--- src/rtl/mips_muldiv_hilo_if.sv ---
// mips_muldiv_hilo_if: issue/result bundle between control path and the HI/LO mul/div unit
interface mips_muldiv_hilo_if #(parameter int WIDTH = 32);
    logic             start;
    logic [2:0]       op;
    logic [WIDTH-1:0] a;
    logic [WIDTH-1:0] b;
    logic             busy;
    logic             done;
    logic [WIDTH-1:0] hi;
    logic [WIDTH-1:0] lo;
    modport master (output start, op, a, b, input busy, done, hi, lo);
    modport slave (input start, op, a, b, output busy, done, hi, lo);
endinterface

--- src/rtl/mips_muldiv_hilo.sv ---
// mips_muldiv_hilo: iterative 32-cycle shift-add multiply / restoring divide with HI/LO registers
module mips_muldiv_hilo #(parameter int WIDTH = 32) (
    input logic clk,
    input logic reset,
    mips_muldiv_hilo_if.slave bus
);
    localparam int CW = $clog2(WIDTH);
    typedef enum logic [1:0] {IDLE, RUN, FIX} state_t;
    state_t r_state, w_next;
    logic [CW-1:0] r_cnt;
    logic [2*WIDTH-1:0] r_acc, w_acc, w_prod;
    logic [WIDTH-1:0] r_a, r_b, r_hi, r_lo, w_absa, w_absb, w_q, w_r;
    logic [WIDTH:0] w_sum, w_diff;
    logic r_div, r_neg, r_sa, r_bz, r_done, w_go, w_signed, w_idle;
    assign w_idle = r_state == IDLE;
    assign w_go = w_idle && bus.start && !bus.op[2];
    assign w_signed = !bus.op[0];
    assign w_absa = (w_signed && bus.a[WIDTH-1]) ? -bus.a : bus.a;
    assign w_absb = (w_signed && bus.b[WIDTH-1]) ? -bus.b : bus.b;
    // Multiply keeps {partial product, remaining multiplier}; divide keeps {remainder, dividend/quotient}
    assign w_sum = {1'b0, r_acc[2*WIDTH-1:WIDTH]} + (r_acc[0] ? {1'b0, r_b} : {(WIDTH+1){1'b0}});
    assign w_diff = r_acc[2*WIDTH-2:WIDTH-1] - {1'b0, r_b};
    assign w_acc = r_div ? (w_diff[WIDTH] ? {r_acc[2*WIDTH-2:0], 1'b0}
                                          : {w_diff[WIDTH-1:0], r_acc[WIDTH-2:0], 1'b1})
                         : {w_sum, r_acc[WIDTH-1:1]};
    assign w_prod = r_neg ? -r_acc : r_acc;
    assign w_q = r_neg ? -r_acc[WIDTH-1:0] : r_acc[WIDTH-1:0];
    assign w_r = r_sa ? -r_acc[2*WIDTH-1:WIDTH] : r_acc[2*WIDTH-1:WIDTH];
    always_comb begin
        w_next = r_state;
        w_next = w_idle ? (w_go ? RUN : IDLE)
               : r_state == RUN ? (r_cnt == CW'(WIDTH-1) ? FIX : RUN)
               : IDLE;
    end
    always_ff @(posedge clk or posedge reset) begin
        if (reset) r_state <= IDLE;
        else r_state <= w_next;
    end
    always_ff @(posedge clk or posedge reset) begin
        if (reset) begin
            r_cnt <= '0;
            r_acc <= '0;
            r_a <= '0;
            r_b <= '0;
            r_hi <= '0;
            r_lo <= '0;
            r_div <= 1'b0;
            r_neg <= 1'b0;
            r_sa <= 1'b0;
            r_bz <= 1'b0;
            r_done <= 1'b0;
        end else begin
            r_done <= r_state == FIX;
            if (w_go) begin
                r_acc <= {{WIDTH{1'b0}}, w_absa};
                r_b <= w_absb;
                r_a <= bus.a;
                r_div <= bus.op[1];
                r_neg <= w_signed && (bus.a[WIDTH-1] ^ bus.b[WIDTH-1]);
                r_sa <= w_signed && bus.a[WIDTH-1];
                r_bz <= bus.b == '0;
                r_cnt <= '0;
            end
            if (r_state == RUN) begin
                r_acc <= w_acc;
                r_cnt <= r_cnt + 1'b1;
            end
            if (w_idle && bus.start && bus.op == 3'd4) r_hi <= bus.a;
            if (w_idle && bus.start && bus.op == 3'd5) r_lo <= bus.a;
            if (r_state == FIX) begin
                r_hi <= r_div ? (r_bz ? r_a : w_r) : w_prod[2*WIDTH-1:WIDTH];
                r_lo <= r_div ? (r_bz ? {WIDTH{1'b1}} : w_q) : w_prod[WIDTH-1:0];
            end
        end
    end
    assign bus.busy = !w_idle;
    assign bus.done = r_done;
    assign bus.hi = r_hi;
    assign bus.lo = r_lo;
endmodule

--- src/flat_wrapper.sv ---
// flat-port wrapper written by rule: the top's interface ports become plain ports
module mips_muldiv_hilo_flat 
#(parameter int WIDTH = 32)
  (clk, reset, bus_start, bus_op, bus_a, bus_b, bus_busy, bus_done, bus_hi, bus_lo);
  mips_muldiv_hilo_if #(.WIDTH(WIDTH)) bus_i ();
  input logic clk;
  input logic reset;
  input wire logic [$bits(bus_i.start)-1:0] bus_start;
  input wire logic [$bits(bus_i.op)-1:0] bus_op;
  input wire logic [$bits(bus_i.a)-1:0] bus_a;
  input wire logic [$bits(bus_i.b)-1:0] bus_b;
  output wire logic [$bits(bus_i.busy)-1:0] bus_busy;
  output wire logic [$bits(bus_i.done)-1:0] bus_done;
  output wire logic [$bits(bus_i.hi)-1:0] bus_hi;
  output wire logic [$bits(bus_i.lo)-1:0] bus_lo;
  assign bus_i.start = bus_start;
  assign bus_i.op = bus_op;
  assign bus_i.a = bus_a;
  assign bus_i.b = bus_b;
  assign bus_busy = bus_i.busy;
  assign bus_done = bus_i.done;
  assign bus_hi = bus_i.hi;
  assign bus_lo = bus_i.lo;
  mips_muldiv_hilo #(.WIDTH(WIDTH)) u_core (.clk(clk), .reset(reset), .bus(bus_i));
endmodule
--- config.mk ---
export PLATFORM = ihp-sg13g2
export DESIGN_NAME = mips_muldiv_hilo_flat
export DESIGN_NICKNAME = d
export VERILOG_FILES = /design/src/rtl/mips_muldiv_hilo_if.sv /design/src/rtl/mips_muldiv_hilo.sv /design/src/flat_wrapper.sv
export SDC_FILE = /design/constraint.sdc
export NUM_CORES = 1
export LEC_CHECK = 0
export ABC_AREA = 1
export BUFFER_PORTS_ARGS = -buffer_cell sg13g2_buf_4
export CORE_MARGIN = 20
export CORE_UTILIZATION = 55
export CTS_CLUSTER_DIAMETER = 200
export DETAILED_ROUTE_END_ITERATION = 8
export HOLD_SLACK_MARGIN = 0.15
export PLACE_DENSITY = 0.81
export SLEW_MARGIN = 20
export SYNTH_ARGS = -nofsm -noshare
export SYNTH_HDL_FRONTEND = slang
export SYNTH_SLANG_ARGS = --single-unit
--- constraint.sdc ---
create_clock -name clk -period 4.5 [get_ports clk]
set_input_delay 0.9 -clock clk [delete_from_list [all_inputs] [get_ports clk]]
set_output_delay 0.9 -clock clk [all_outputs]
set_load 0.01 [all_outputs]
# Word level (Yosys, flattened, before mapping)
# Index checks and enable logic that the tools add are counted.
# Widths: inputs -> output; s select.
classes:
  n_addsub: 8
  eq_ne: 5
  muxes: 24
  bitwise_logic: 1
  reduce_logical: 15
op_table:
  columns: ["op", "n"]
  rows:
  - ["$mux 32", 13]
  - ["$mux 64", 5]
  - ["$neg 32->32", 4]
  - ["$neg 64->64", 1]
  - ["$add 32x33->33", 1]
  - ["$sub 32x32->33", 1]
  - ["$logic_not 32->1", 1]
  - ["$mux 5", 2]
  - ["$logic_and 1x1->1", 7]
  - ["$eq 3x3->1 const B", 2]
  - ["$mux 2", 3]
  - ["$reduce_bool 2->1", 3]
  - ["$add 5x1->5 const B", 1]
  - ["$eq 5x5->1 const B", 1]
  - ["$logic_not 1->1", 3]
  - ["$eq 2x1->1 const B", 1]
  - ["$eq 2x2->1 const B", 1]
  - ["$logic_not 2->1", 1]
  - ["$mux 1", 1]
  - ["$xor 1x1->1", 1]
totals:
  register_bits: 204
  input_bits: 70
  output_inout_bits: 66
  wordCells: 65

# Logic depth before layout (Yosys ltp)
# Gate-level depths: netlist (run 1).
logic_depth:
  ltp_word: 5
  depth_mapped: 42
  ltp_nobuf: 40

# Worst setup path after synthesis (run 1)
# Ideal clock, no wire load.
synth_timing:
  kind: "input port to flip-flop"
  from: "input port bus_b[2]"
  to: "register u_core.r_b[31]"
  setup_ns: 0.128
  arrival_ns: 3.666
  required_ns: 4.372
  path_slack_ns: 0.707
  path_stages: 26
  n_path_buf: 0
  cell_sequence: "inv_1 > nand3b_1 > nand2b_1 > nor3_1 > nor2b_1 > nand2b_1 > nand2b_1 > nor3_1 > nor2b_1 > nand2b_1 > nor3_1 > nor2b_1 > nor2b_1 > nand2b_1 > nor3_1 > nor2b_1 > nor2b_1 > nand2b_1 > nor3_1 > nor2b_1 > nor2b_1 > nand2b_1 > nor3_1 > nor2b_1 > o21ai_1 > o21ai_1"
synth_via:
  elab_chain_len: 2
synth_rtl:
  columns: ["item", "line", "text"]
  rows:
  - ["start: declaration", "flat_wrapper.sv:11", "input wire logic [$bits(bus_i.b)-1:0] bus_b;"]
  - ["$neg 32->32", "mips_muldiv_hilo.sv:19", "assign w_absb = (w_signed && bus.b[WIDTH-1]) ? -bus.b : bus.b;"]
  - ["$mux 32", "mips_muldiv_hilo.sv:19", null]
  - ["end signal: assignment", "mips_muldiv_hilo.sv:56", "r_b <= w_absb;"]
  - ["end: declaration", "mips_muldiv_hilo.sv:12", "logic [WIDTH-1:0] r_a, r_b, r_hi, r_lo, w_absa, w_absb, w_q, w_r;"]
# No other way between the ends.
# A chain may end at the register's enable or synchronous reset.

# Worst setup path after layout (run 1)
layout_timing:
  from: "register u_core.r_acc[0]"
  to: "register u_core.r_hi[26] (netlist: u_core.bus.hi[26])"
layout_via:
  elab_chain_len: 4
layout_rtl:
  columns: ["item", "line", "text"]
  rows:
  - ["start: declaration", "mips_muldiv_hilo.sv:11", "logic [2*WIDTH-1:0] r_acc, w_acc, w_prod;"]
  - ["start signal: assignment", "mips_muldiv_hilo.sv:55", "r_acc <= {{WIDTH{1'b0}}, w_absa};"]
  - ["start signal: assignment", "mips_muldiv_hilo.sv:65", "r_acc <= w_acc;"]
  - ["$neg 64->64", "mips_muldiv_hilo.sv:26", "assign w_prod = r_neg ? -r_acc : r_acc;"]
  - ["$mux 64", "mips_muldiv_hilo.sv:26", null]
  - ["$mux 32", "mips_muldiv_hilo.sv:71", "r_hi <= r_div ? (r_bz ? r_a : w_r) : w_prod[2*WIDTH-1:WIDTH];"]
  - ["$mux 32", "mips_muldiv_hilo.sv:70", "if (r_state == FIX) begin"]
  - ["end signal: assignment", "mips_muldiv_hilo.sv:68", "if (w_idle && bus.start && bus.op == 3'd4) r_hi <= bus.a;"]
  - ["end signal: assignment", "mips_muldiv_hilo.sv:71", null]
  - ["end: declaration", "mips_muldiv_hilo.sv:12", null]
# No other way between the ends.

==> flow_summary_export.csv, run 1 <==
group,metric,value,unit
setup_path,crit_path_frequent_cell,"nor2_2",
setup_path,reg2reg_depth,40,
synth,synth_top_cells_by_area,"dfrbpq_1 (34%), a21oi_1 (9.9%), nand2_1 (9.9%)",
synth,syn-num-nets,2561,
worst_hold_path,min_path_cells,2,
global_route,metal4_usage,0.713,%
floorplanning,coreArea,52400,um2
cts,clk_pin_slew,0.03,ns
timing,fmax,239,MHz
synth,synth_top_area_share,34.0,%
global_route,grt_pass1_wl,106000,um
drt,wl_metal2,32500,um
cts,cts.sink_count,204,
global_route,grt_max_degree,9,
drt,wirelength,68200,um
setup_path,cpMaxStageDelayCell,"dfrbpq_1",
floorplanning,die_y,271,um
final_layout,nFillCells,2850,
setup_path,critPathMaxFanout,8,
final_layout,antenna_cells,0,
drt,metal4_wirelength,5080,um
synth,muxShareOfSynthArea,0,%
timing,period_minus_slack,4.19,ns
drt,ant_nets,0,
synth,synth.yosys.seq_area_share,34.0,%
cts,cts_buffers,31,
synth,synth-xor-area-share,4.20,%
place,gp_congestion,0.521,
synth,synth_seq_cells,204,
global_route,top_usage_layer,"Metal2",
setup_path,crit_arrival,4.36,ns
setup_path,r2r-end,"u_core.bus.hi[26]",
floorplanning,start_util,56.1,%
worst_hold_path,min_path_type,"flip-flop to flip-flop",
place,portBuffers,135,
synth,synth_comb_area_leader,"simple AND/OR/NAND/NOR gates",
power,vdd_drop_max,0.00819,V
global_route,first_global_vias,16200,
worst_hold_path,hold_path_end,"u_core.r_a[8]",
setup_path,cp-startpoint,"u_core.r_acc[0]",
timing,holdWs,0.299,ns
cts,cts-hold-fix-buffers,0,
synth,yosys.area_share.simple,29.2,%
timing,worst_pin_slew,0.455,ns
timing,relSlewSlack,81.9,%
global_route,grt_use_metal3,19.2,%
cts,cts_tree,"done",
synth,yosysWarnings,1,
setup_path,crit_path_start_kind,"flip-flop",
synth,synth_compound_area_share,22.2,%
synth,syn-cell-area,29400,um2
drt,drt_pass1_iterations,5,
timing,fin_skew,0.0133,ns
final_layout,postLayoutCoreUtil,62.4,%
global_route,grt_overflow_total,0,
cts,clockBufferDepth,3,
drt,drt-vias-per-instance,6.43,
cts,h-tree-depth,2,
global_route,antenna_found_initial,0,
final_layout,areaGrowthSynthToFinish,11.4,%
setup_path,r2r-start,"u_core.r_acc[0]",
drt,drt_iter0_markers,1364,
cts,insertion_delay,0.31,ns
drt,num_vias,17200,
drt,post_drt_wl_per_cell,25.5,um
final_layout,drive_gt1_share,8.36,%
floorplanning,core.rowCount,60,
timing,setup_violations,0,
timing,drv_slew,0,
synth,synth.avg_cell_area,11.8,um2
drt,drc,0,
place,dp_hpwl,55800,um
drt,dr_wl_metal3,30500,um
global_route,metal2_usage,28.5,%
timing,final.period_utilization,93.0,%
final_layout,nets,2738,
setup_path,reg2reg_slack,0.31,ns
setup_path,critPathCaptureType,"flip-flop",
timing,finalHoldViolCount,0,
synth,synth_cell_type_count,32,
floorplanning,tap_cells,0,
cts,cts_root_buf,"buf_8",
worst_hold_path,min_from,"u_core.r_a[8]",
setup_path,crit_path_max_incr_delay,0.25,ns
power,p_per_area,347,nW/um2
floorplanning,dieArea,73500,um2
floorplanning,die_w,271,um
synth,synthCells,2491,
floorplanning,io_pins,136,
setup_path,worstPathRequired,4.68,ns
power,leakage,1.41,uW
status,outcome,"finished, final reports clean",
setup_path,path_class,"flip-flop to flip-flop",
synth,synth_top_area_cell,"dfrbpq_1",
global_route,grt_util_all_layers,11.8,%
run,maxCapViolations,0,
timing,fanout_violations,0,
## per-layer routing
metal / vias to the layer above / part of all wire (%)
Metal1: 8725 / -
Metal2: 7623 / 48
Metal3: 807 / 45
Metal4: 20 / 7.5
Metal5: - / 0.14
## timing repair
item,in CTS,in global routing
setup buffers,0,5
hold endpoints to repair,0,0
endpoints found under the setup margin,0,12
gates resized for setup,0,4
## worst max-delay path by stage
stage                        end  slack, ns  cells after the start
3_3_place_gp      u_core.r_b[31]       0.25                     27
5_1_grt         u_core.r_acc[31]     -0.001                     40
6_report       u_core.bus.hi[26]       0.31                     40
2_1_floorplan     u_core.r_b[31]       0.71                     26
3_5_place_dp      u_core.r_b[31]       0.04                     27
4_1_cts           u_core.r_b[31]       0.36                     27
## Yosys cell counts (all sizes together)
library cell	number
a21o	18
a21oi	321
a221oi	2
a22oi	70
and2	3
and3	4
buf	215
dfrbpq	204
inv	244
nand2	408
nand2b	80
nand3	181
nand3b	23
nand4	2
nor2	238
nor2b	48
nor3	56
nor4	3
o21ai	286
xnor2	57
xor2	28
## logic make-up after synthesis
kind of cell / Yosys count
simple gates: 1046
buf+inv: 459
flops: 204
xor+xnor: 85
compound gates: 697
## worst max-delay path: cells and delay by family, from the launching register on
| kind | cells | cell delay [ns] |
|---|---|---|
| flip-flops | 1 | 0.25 |
| AND/OR/NAND/NOR | 29 | 2.89 |
| AO/OA/AOI/OAI | 4 | 0.45 |
| buffers and inverters | 7 | 0.49 |
## registers in the layout, summed over array words and instances, names as in the netlist, 2 cells and up
signal          cells
u_core.r_acc       64
u_core.bus.hi      32
u_core.bus.lo      32
u_core.r_a         32
u_core.r_b         32
u_core.r_cnt        5
u_core.r_state      2
## where the power goes
| group | internal (uW) | switching (uW) |
|---|---|---|
| Combinational | 2160 | 3430 |
| Clock | 981 | 529 |
| Sequential | 3730 | 521 |
## metrics by stage
step	std cells	total power, uW	instance area [um2]	setup TNS, ns	setup WS [ns]
5_1_grt	2669	12100	32700	-0.00115	-0.00115
6_report	2669	11300	32700	0	0.313
4_1_cts	2664	11200	32600	0	0.355
3_3_place_gp	2630	9500	31200	0	0.247
3_5_place_dp	2630	9700	31200	0	0.0402
2_1_floorplan	2491	8140	29400	0	0.707
## area by class of cell
cell class                      instances  area, um2  area share [%]
Timing Repair Buffer                  359       3590            11.0
Inverter                              244       1360            4.16
Multi-Input combinational cell       1828      16400            50.0
Sequential cell                       204       9990            30.6
Clock buffer                           33       1390            4.25
Clock inverter                          1       10.9          0.0333
## cells in the final DEF, fill, tap and decap left out, drive strengths merged
cell,synthesis,layout
nand2,408,408
buf,215,392
a21oi,321,321
o21ai,286,286
inv,244,245
nor2,238,238
dfrbpq,204,204
nand3,181,181
nand2b,80,80
a22oi,70,70
xnor2,57,57
nor3,56,56
nor2b,48,48
xor2,28,28
nand3b,23,23
a21o,18,18
and3,4,4
and2,3,3
nor4,3,3
nand4,2,2
a221oi,2,2
(Power assumes the default switching activity.)
==> run 2, diff against run 1 <==
- ABC_CLOCK_PERIOD_IN_PS: unset -> 4500
- REMOVE_ABC_BUFFERS: unset -> 1
==> run 2 against run 1 <==
Clock skew decreased by 0.0046 ns. Worst hold slack improved by 0.0038 ns. Sequential share of layout area about the same. Clock power about the same. Combinational power about the same. First-iteration DRC count decreased by 20%. Via count increased by 1.3%. Setup slack improved by 0.022 ns. Critical path depth increased by 1. Largest power group unchanged. Cell area about the same. Utilization about the same. Fmax increased by 0.53%.
==> flow_summary_export.csv, run 2 (synthesis results as in run 1) <==
group,metric,value,unit
drt,drt_iter0_markers,1094,
place,gp_congestion,0.495,
timing,finalHoldViolCount,0,
floorplanning,die_w,271,um
drt,metal4_wirelength,4940,um
timing,drv_slew,0,
worst_hold_path,min_path_cells,2,
floorplanning,core.rowCount,60,
timing,fin_skew,0.00872,ns
floorplanning,dieArea,73500,um2
setup_path,crit_path_start_kind,"flip-flop",
cts,cts_tree,"done",
place,placed_cells,2630,
final_layout,regArea,10000,um2
power,clockPowerShare,13.5,%
power,p_int,6880,uW
global_route,grt_pass1_wl,106000,um
status,outcome,"finished, final reports clean",
floorplanning,start_util,56.1,%
drt,ant_nets,0,
timing,relSlewSlack,80.5,%
final_layout,layout_commonest_cell,"nand2_1",
floorplanning,die_y,271,um
power,switching_share,39.3,%
final_layout,areaGrowthSynthToFinish,11.4,%
global_route,antenna_found_initial,0,
place,dp_hpwl,55700,um
final_layout,nFillCells,2864,
drt,drc,0,
setup_path,critPathCaptureType,"flip-flop",
drt,drt_pass1_iterations,4,
power,pwr-share-comb,49.1,%
setup_path,reg2reg_depth,41,
power,vdd_drop_max,0.0132,V
final_layout,postLayoutCoreUtil,62.5,%
timing,final.period_utilization,92.5,%
timing,holdWs,0.303,ns
timing,fanout_violations,0,
final_layout,stdcell_area,32700,um2
global_route,first_global_vias,16400,
timing,period_minus_slack,4.16,ns
run,maxCapViolations,0,
final_layout,multi_input_area,16400,um2
final_layout,antenna_cells,0,
setup_path,crit_path_max_incr_delay,0.21,ns
setup_path,critPathMaxFanout,8,
timing,fmax,240,MHz
setup_path,crit_arrival,4.34,ns
setup_path,crit_path_frequent_cell,"nor2_2",
place,portBuffers,135,
cts,cts.sink_count,204,
drt,wl_metal2,33400,um
floorplanning,io_pins,136,
setup_path,path_class,"flip-flop to flip-flop",
setup_path,worstPathRequired,4.68,ns
timing,setup_violations,0,
place,pre_cts_slack,0.115,ns
floorplanning,tap_cells,0,
global_route,grt_max_degree,9,
timing,worst_pin_slew,0.488,ns
power,switchingPower,4450,uW
setup_path,cpMaxStageDelayCell,"dfrbpq_1",
power,p_per_area,347,nW/um2
drt,post_drt_wl_per_cell,25.5,um
global_route,grt_util_all_layers,11.9,%
final_layout,drive_gt1_share,8.42,%
final_layout,stdcell_count,2671,
cts,insertion_delay,0.31,ns
worst_hold_path,min_path_type,"flip-flop to flip-flop",
power,leakage,1.40,uW
final_layout,nets,2740,
drt,dr_wl_metal3,29700,um
final_layout,mostFrequentLayoutCells,"nand2_1 (398), a21oi_1 (320), o21ai_1 (286), inv_1 (235), buf_1 (221)",
place,placed_area,31200,um2
final_layout,regMostFlops,"u_core.r_acc",
drt,top_layer_used,"Metal5",
cts,cts_buffers,31,
drt,drt-vias-per-instance,6.52,
cts,clockBufferDepth,3,
cts,h-tree-depth,2,
global_route,grt_overflow_total,0,
timing,setup_ws,0.336,ns
floorplanning,coreArea,52400,um2
final_layout,largest_reg_flops,64,
cts,clk_pin_slew,0.03,ns
drt,wirelength,68100,um
drt,num_vias,17400,
cts,cts_root_buf,"buf_8",
power,pwr-share-seq,37.4,%
[run 2: cell count changes in the layout (fill, tap and decap cells not counted)]
cell      delta
buf_2        +1
buf_4        +1
dfrbpq_1     -1
dfrbpq_2     +1
inv_1        +1
inv_2        -1
nand2_1      -1
nand2_2      +1
nor2_1       +1
nor2_2       -1
[run 2: through the flow]
step | power [uW] | TNS [ns]
global placement | 9450 | 0
detailed placement | 9680 | 0
CTS | 11200 | 0
finish | 11300 | 0
floorplan | 8050 | -111.55
global route | 12100 | -0.0222
[run 2: layer usage]
metal | track usage [%] | up-vias
Metal5 | 0 | -
Metal4 | 0.660 | 10
Metal3 | 18.6 | 784
Metal2 | 29.7 | 7912
Metal1 | - | 8700
[run 2: power by group through the flow]
stage | clock (uW) | sequential [uW] | combinational (uW)
floorplan | 0 | 4300 | 3750
global placement | 0 | 4230 | 5220
detailed placement | 0 | 4260 | 5420
CTS | 1530 | 4240 | 5460
global route | 1590 | 4330 | 6200
finish | 1530 | 4240 | 5570
[run 2: what timing repair did]
| action | in CTS | in global routing |
|---|---|---|
| endpoints found under the setup margin | 0 | 31 |
| setup buffers | 0 | 7 |
| hold buffers | 0 | 0 |
| gates resized for setup | 0 | 5 |
[run 2: final cells by class]
cell class	instances	area share [%]
clock buffer	33	4.24
clock inverter	1	0.0333
inverter	244	4.15
multi-input combinational	1828	50.0
sequential	204	30.5
timing repair buffer	361	11.0
[run 2: path summary, 6_finish.rpt]
path / from / endpoint / slack, ns
max in group asynchronous: reset / u_core.bus.hi[19] / 2.56
worst max-delay path: u_core.r_acc[1] / u_core.bus.hi[3] / 0.34
worst max register to register: u_core.r_acc[1] / u_core.bus.hi[3] / 0.34
min in group asynchronous: reset / u_core.bus.done / 0.88
worst min-delay path: u_core.r_cnt[4] / u_core.r_cnt[4] / 0.30
worst min register to register: u_core.r_cnt[4] / u_core.r_cnt[4] / 0.30
[run 2: worst max-delay path: cells and delay by family, from the launching register on]
kind,cells,cell delay [ns]
simple gates,29,2.80
buf+inv,7,0.56
flops,1,0.21
compound gates,5,0.45
==> run 3, diff against run 2 <==
- ABC_AREA: 1 -> unset
- PLACE_DENSITY: 0.81 -> 0.8
==> run 3 against run 2 <==
Global-route usage down 0.090 points. Via count is 0.67% higher. Utilization decreased by 2.1 points. Non-clock buffer count rose by 25. Area after synthesis grew 7.4%. Setup slack better by 0.42 ns. Critical path type unchanged. Critical endpoint is now u_core.r_acc[62].
==> flow_summary_export.csv, run 3 <==
group,metric,value,unit
floorplanning,tap_cells,0,
power,vdd_drop_max,0.00850,V
cts,cts-hold-fix-buffers,0,
setup_path,cp_cell_sequence,"buf_1 > buf_1 > buf_1 > nand2_1 > xnor2_1 > o21ai_1 > nor2_1 > a221oi_1 > a221oi_1 > nor4_2 > o21ai_1 > a221oi_1 > mux2_1 > or4_1 > xnor2_1 > o21ai_1",
worst_hold_path,hold_path_end,"u_core.r_b[16]",
drt,post_drt_wl_per_cell,28.7,um
global_route,grt_util_all_layers,11.8,%
cts,insertion_delay,0.31,ns
global_route,antenna_found_initial,0,
cts,cts_setup_buffers,0,
place,portBuffers,135,
drt,metal4_wirelength,5120,um
synth,synth.yosys.seq_area_share,31.7,%
synth,synth_compound_area_share,21.9,%
synth,synth_top_cells_by_area,"dfrbpq_1 (32%), o21ai_1 (11%), xnor2_1 (6.1%)",
timing,drv_slew,0,
timing,period_minus_slack,3.75,ns
synth,synthTopCellsByCount,"o21ai_1 (373), nand2_1 (255), buf_1 (237), dfrbpq_1 (204), nor2_1 (195)",
synth,muxShareOfSynthArea,3.11,%
drt,drt_pass1_iterations,5,
synth,yosys.area_share.simple,23.3,%
timing,setup_violations,0,
setup_path,critPathMaxFanout,8,
power,leakage,1.58,uW
drt,num_vias,17500,
synth,synth_top_area_cell,"dfrbpq_1",
timing,relSlewSlack,77.7,%
global_route,first_global_vias,16800,
worst_hold_path,min_path_cells,2,
cts,clk_pin_slew,0.03,ns
drt,drc,0,
drt,wirelength,72300,um
floorplanning,die_y,279,um
final_layout,regMostFlops,"u_core.r_acc",
timing,fin_skew,0.0139,ns
setup_path,worstPathRequired,4.68,ns
synth,synth_comb_area_leader,"simple AND/OR/NAND/NOR gates",
final_layout,mostFrequentLayoutCells,"o21ai_1 (373), nand2_1 (255), buf_1 (250), dfrbpq_1 (204), nor2_1 (195)",
setup_path,crit_path_max_incr_delay,0.46,ns
timing,finalHoldViolCount,0,
floorplanning,coreArea,56000,um2
final_layout,drive_gt1_share,7.66,%
setup_path,reg2reg_slack,0.75,ns
power,fin_total_pwr,11600,uW
place,gp_congestion,0.542,
floorplanning,die_w,279,um
setup_path,path_class,"flip-flop to flip-flop",
worst_hold_path,min_from,"u_core.r_b[16]",
floorplanning,dieArea,78100,um2
run,maxCapViolations,0,
global_route,grt_pass1_wl,113000,um
timing,rsz0062_at_grt,"false",
timing,fanout_violations,0,
final_layout,largest_reg_flops,64,
setup_path,r2r-end,"u_core.r_acc[62]",
cts,cts.sink_count,204,
cts,cts_root_buf,"buf_8",
power,p_per_area,343,nW/um2
floorplanning,core.rowCount,62,
setup_path,r2r-start,"u_core.r_acc[0]",
cts,clockBufferDepth,3,
drt,drt-vias-per-instance,6.96,
cts,postCtsResizedCells,0,
setup_path,crit_arrival,3.93,ns
place,dp_hpwl,57600,um
setup_path,critPathCaptureType,"flip-flop",
final_layout,areaGrowthSynthToFinish,7.25,%
final_layout,postLayoutCoreUtil,60.4,%
floorplanning,start_util,56.3,%
worst_hold_path,min_path_type,"flip-flop to flip-flop",
final_layout,nets,2588,
drt,dr_wl_metal3,31200,um
drt,drt_iter0_markers,1439,
timing,worst_pin_slew,0.559,ns
final_layout,layout_commonest_cell,"o21ai_1",
synth,synth_ff_type,"dfrbpq_1",
final_layout,antenna_cells,0,
cts,h-tree-depth,2,
drt,wl_metal2,35700,um
setup_path,crit_path_start_kind,"flip-flop",
synth,syn-cell-area,31500,um2
synth,synth.avg_cell_area,13.0,um2
floorplanning,io_pins,136,
timing,fmax,267,MHz
synth,synth_seq_cells,204,
final_layout,nFillCells,3013,
status,outcome,"finished, final reports clean",
synth,synth-xor-area-share,9.53,%
timing,final.period_utilization,83.3,%
synth,synth.most_common_cell,"o21ai_1",
synth,synthCells,2430,
synth,synth_top_area_share,31.7,%
synth,yosysWarnings,1,
cts,cts_tree,"done",
setup_path,cpMaxStageDelayCell,"a221oi_1",
setup_path,reg2reg_depth,16,
drt,ant_nets,0,
global_route,grt_overflow_total,0,
synth,synth_cell_type_count,38,
global_route,grt_max_degree,9,
cts,cts_buffers,31,
-- run 3: cells by family (layout without fill, tap and decap cells) --
kind of cell	Yosys count	count (layout)
and+or+nand+nor	856	856
AOI/OAI and AO/OA	703	703
buffers and inverters	406	495
xor gates and xnor gates	207	207
DFF	204	204
muxes	54	54
-- run 3: worst max-delay path by stage --
| stage | start | endpoint | slack [ns] |
|---|---|---|---|
| 2_1_floorplan | bus_op[2] | u_core.r_acc[10] | -0.38 |
| 3_3_place_gp | u_core.r_acc[0] | u_core.r_acc[62] | 1.10 |
| 3_5_place_dp | u_core.r_acc[0] | u_core.r_acc[62] | 0.84 |
| 4_1_cts | u_core.r_acc[0] | u_core.r_acc[62] | 0.85 |
| 5_1_grt | u_core.r_acc[0] | u_core.r_acc[62] | 0.53 |
| 6_report | u_core.r_acc[0] | u_core.r_acc[62] | 0.75 |
-- run 3: worst max-delay path: cells and delay by family (launching register included) --
kind	cells	cell delay [ns]
flops	1	0.27
buf+inv	3	0.57
mux	1	0.26
compound gates	6	1.58
simple gates	4	0.68
xor+xnor	2	0.25
-- run 3: stage by stage --
step | setup TNS (ns) | setup WS, ns | instances | instance area, um2 | hold WS (ns)
after floorplan | -37.71 | -0.376 | 2099 | 28700 | 0.260
after global placement | 0 | 1.10 | 2485 | 32400 | 0.273
after detailed placement | 0 | 0.841 | 2485 | 32400 | 0.277
after CTS | 0 | 0.850 | 2519 | 33800 | 0.285
after global routing | 0 | 0.529 | 2519 | 33800 | 0.305
final | 0 | 0.751 | 2519 | 33800 | 0.280
-- run 3: where the power goes --
part | internal (uW) | switching, uW | total (uW)
sequential | 3660 | 605 | 4270
clock | 982 | 563 | 1550
combinational | 2410 | 3370 | 5790
total | 7060 | 4540 | 11600
-- run 3: area by class of cell --
type                    count  area [um2]  share of cell area [%]
clock buffers              33        1390                    4.10
multi-input cells        1820       18200                    53.9
repair buffers            386        3780                    11.2
inverters                  75         410                    1.21
flip-flops and latches    204        9990                    29.5
clock inverters             1        10.9                  0.0322
-- run 3: routing by layer --
metal	global-route usage (%)	vias to the layer above	share of wire [%]
Metal5	0	-	0.33
Metal4	0.381	24	7.1
Metal3	18.3	887	43
Metal1	-	8537	-
Metal2	29.8	8075	49
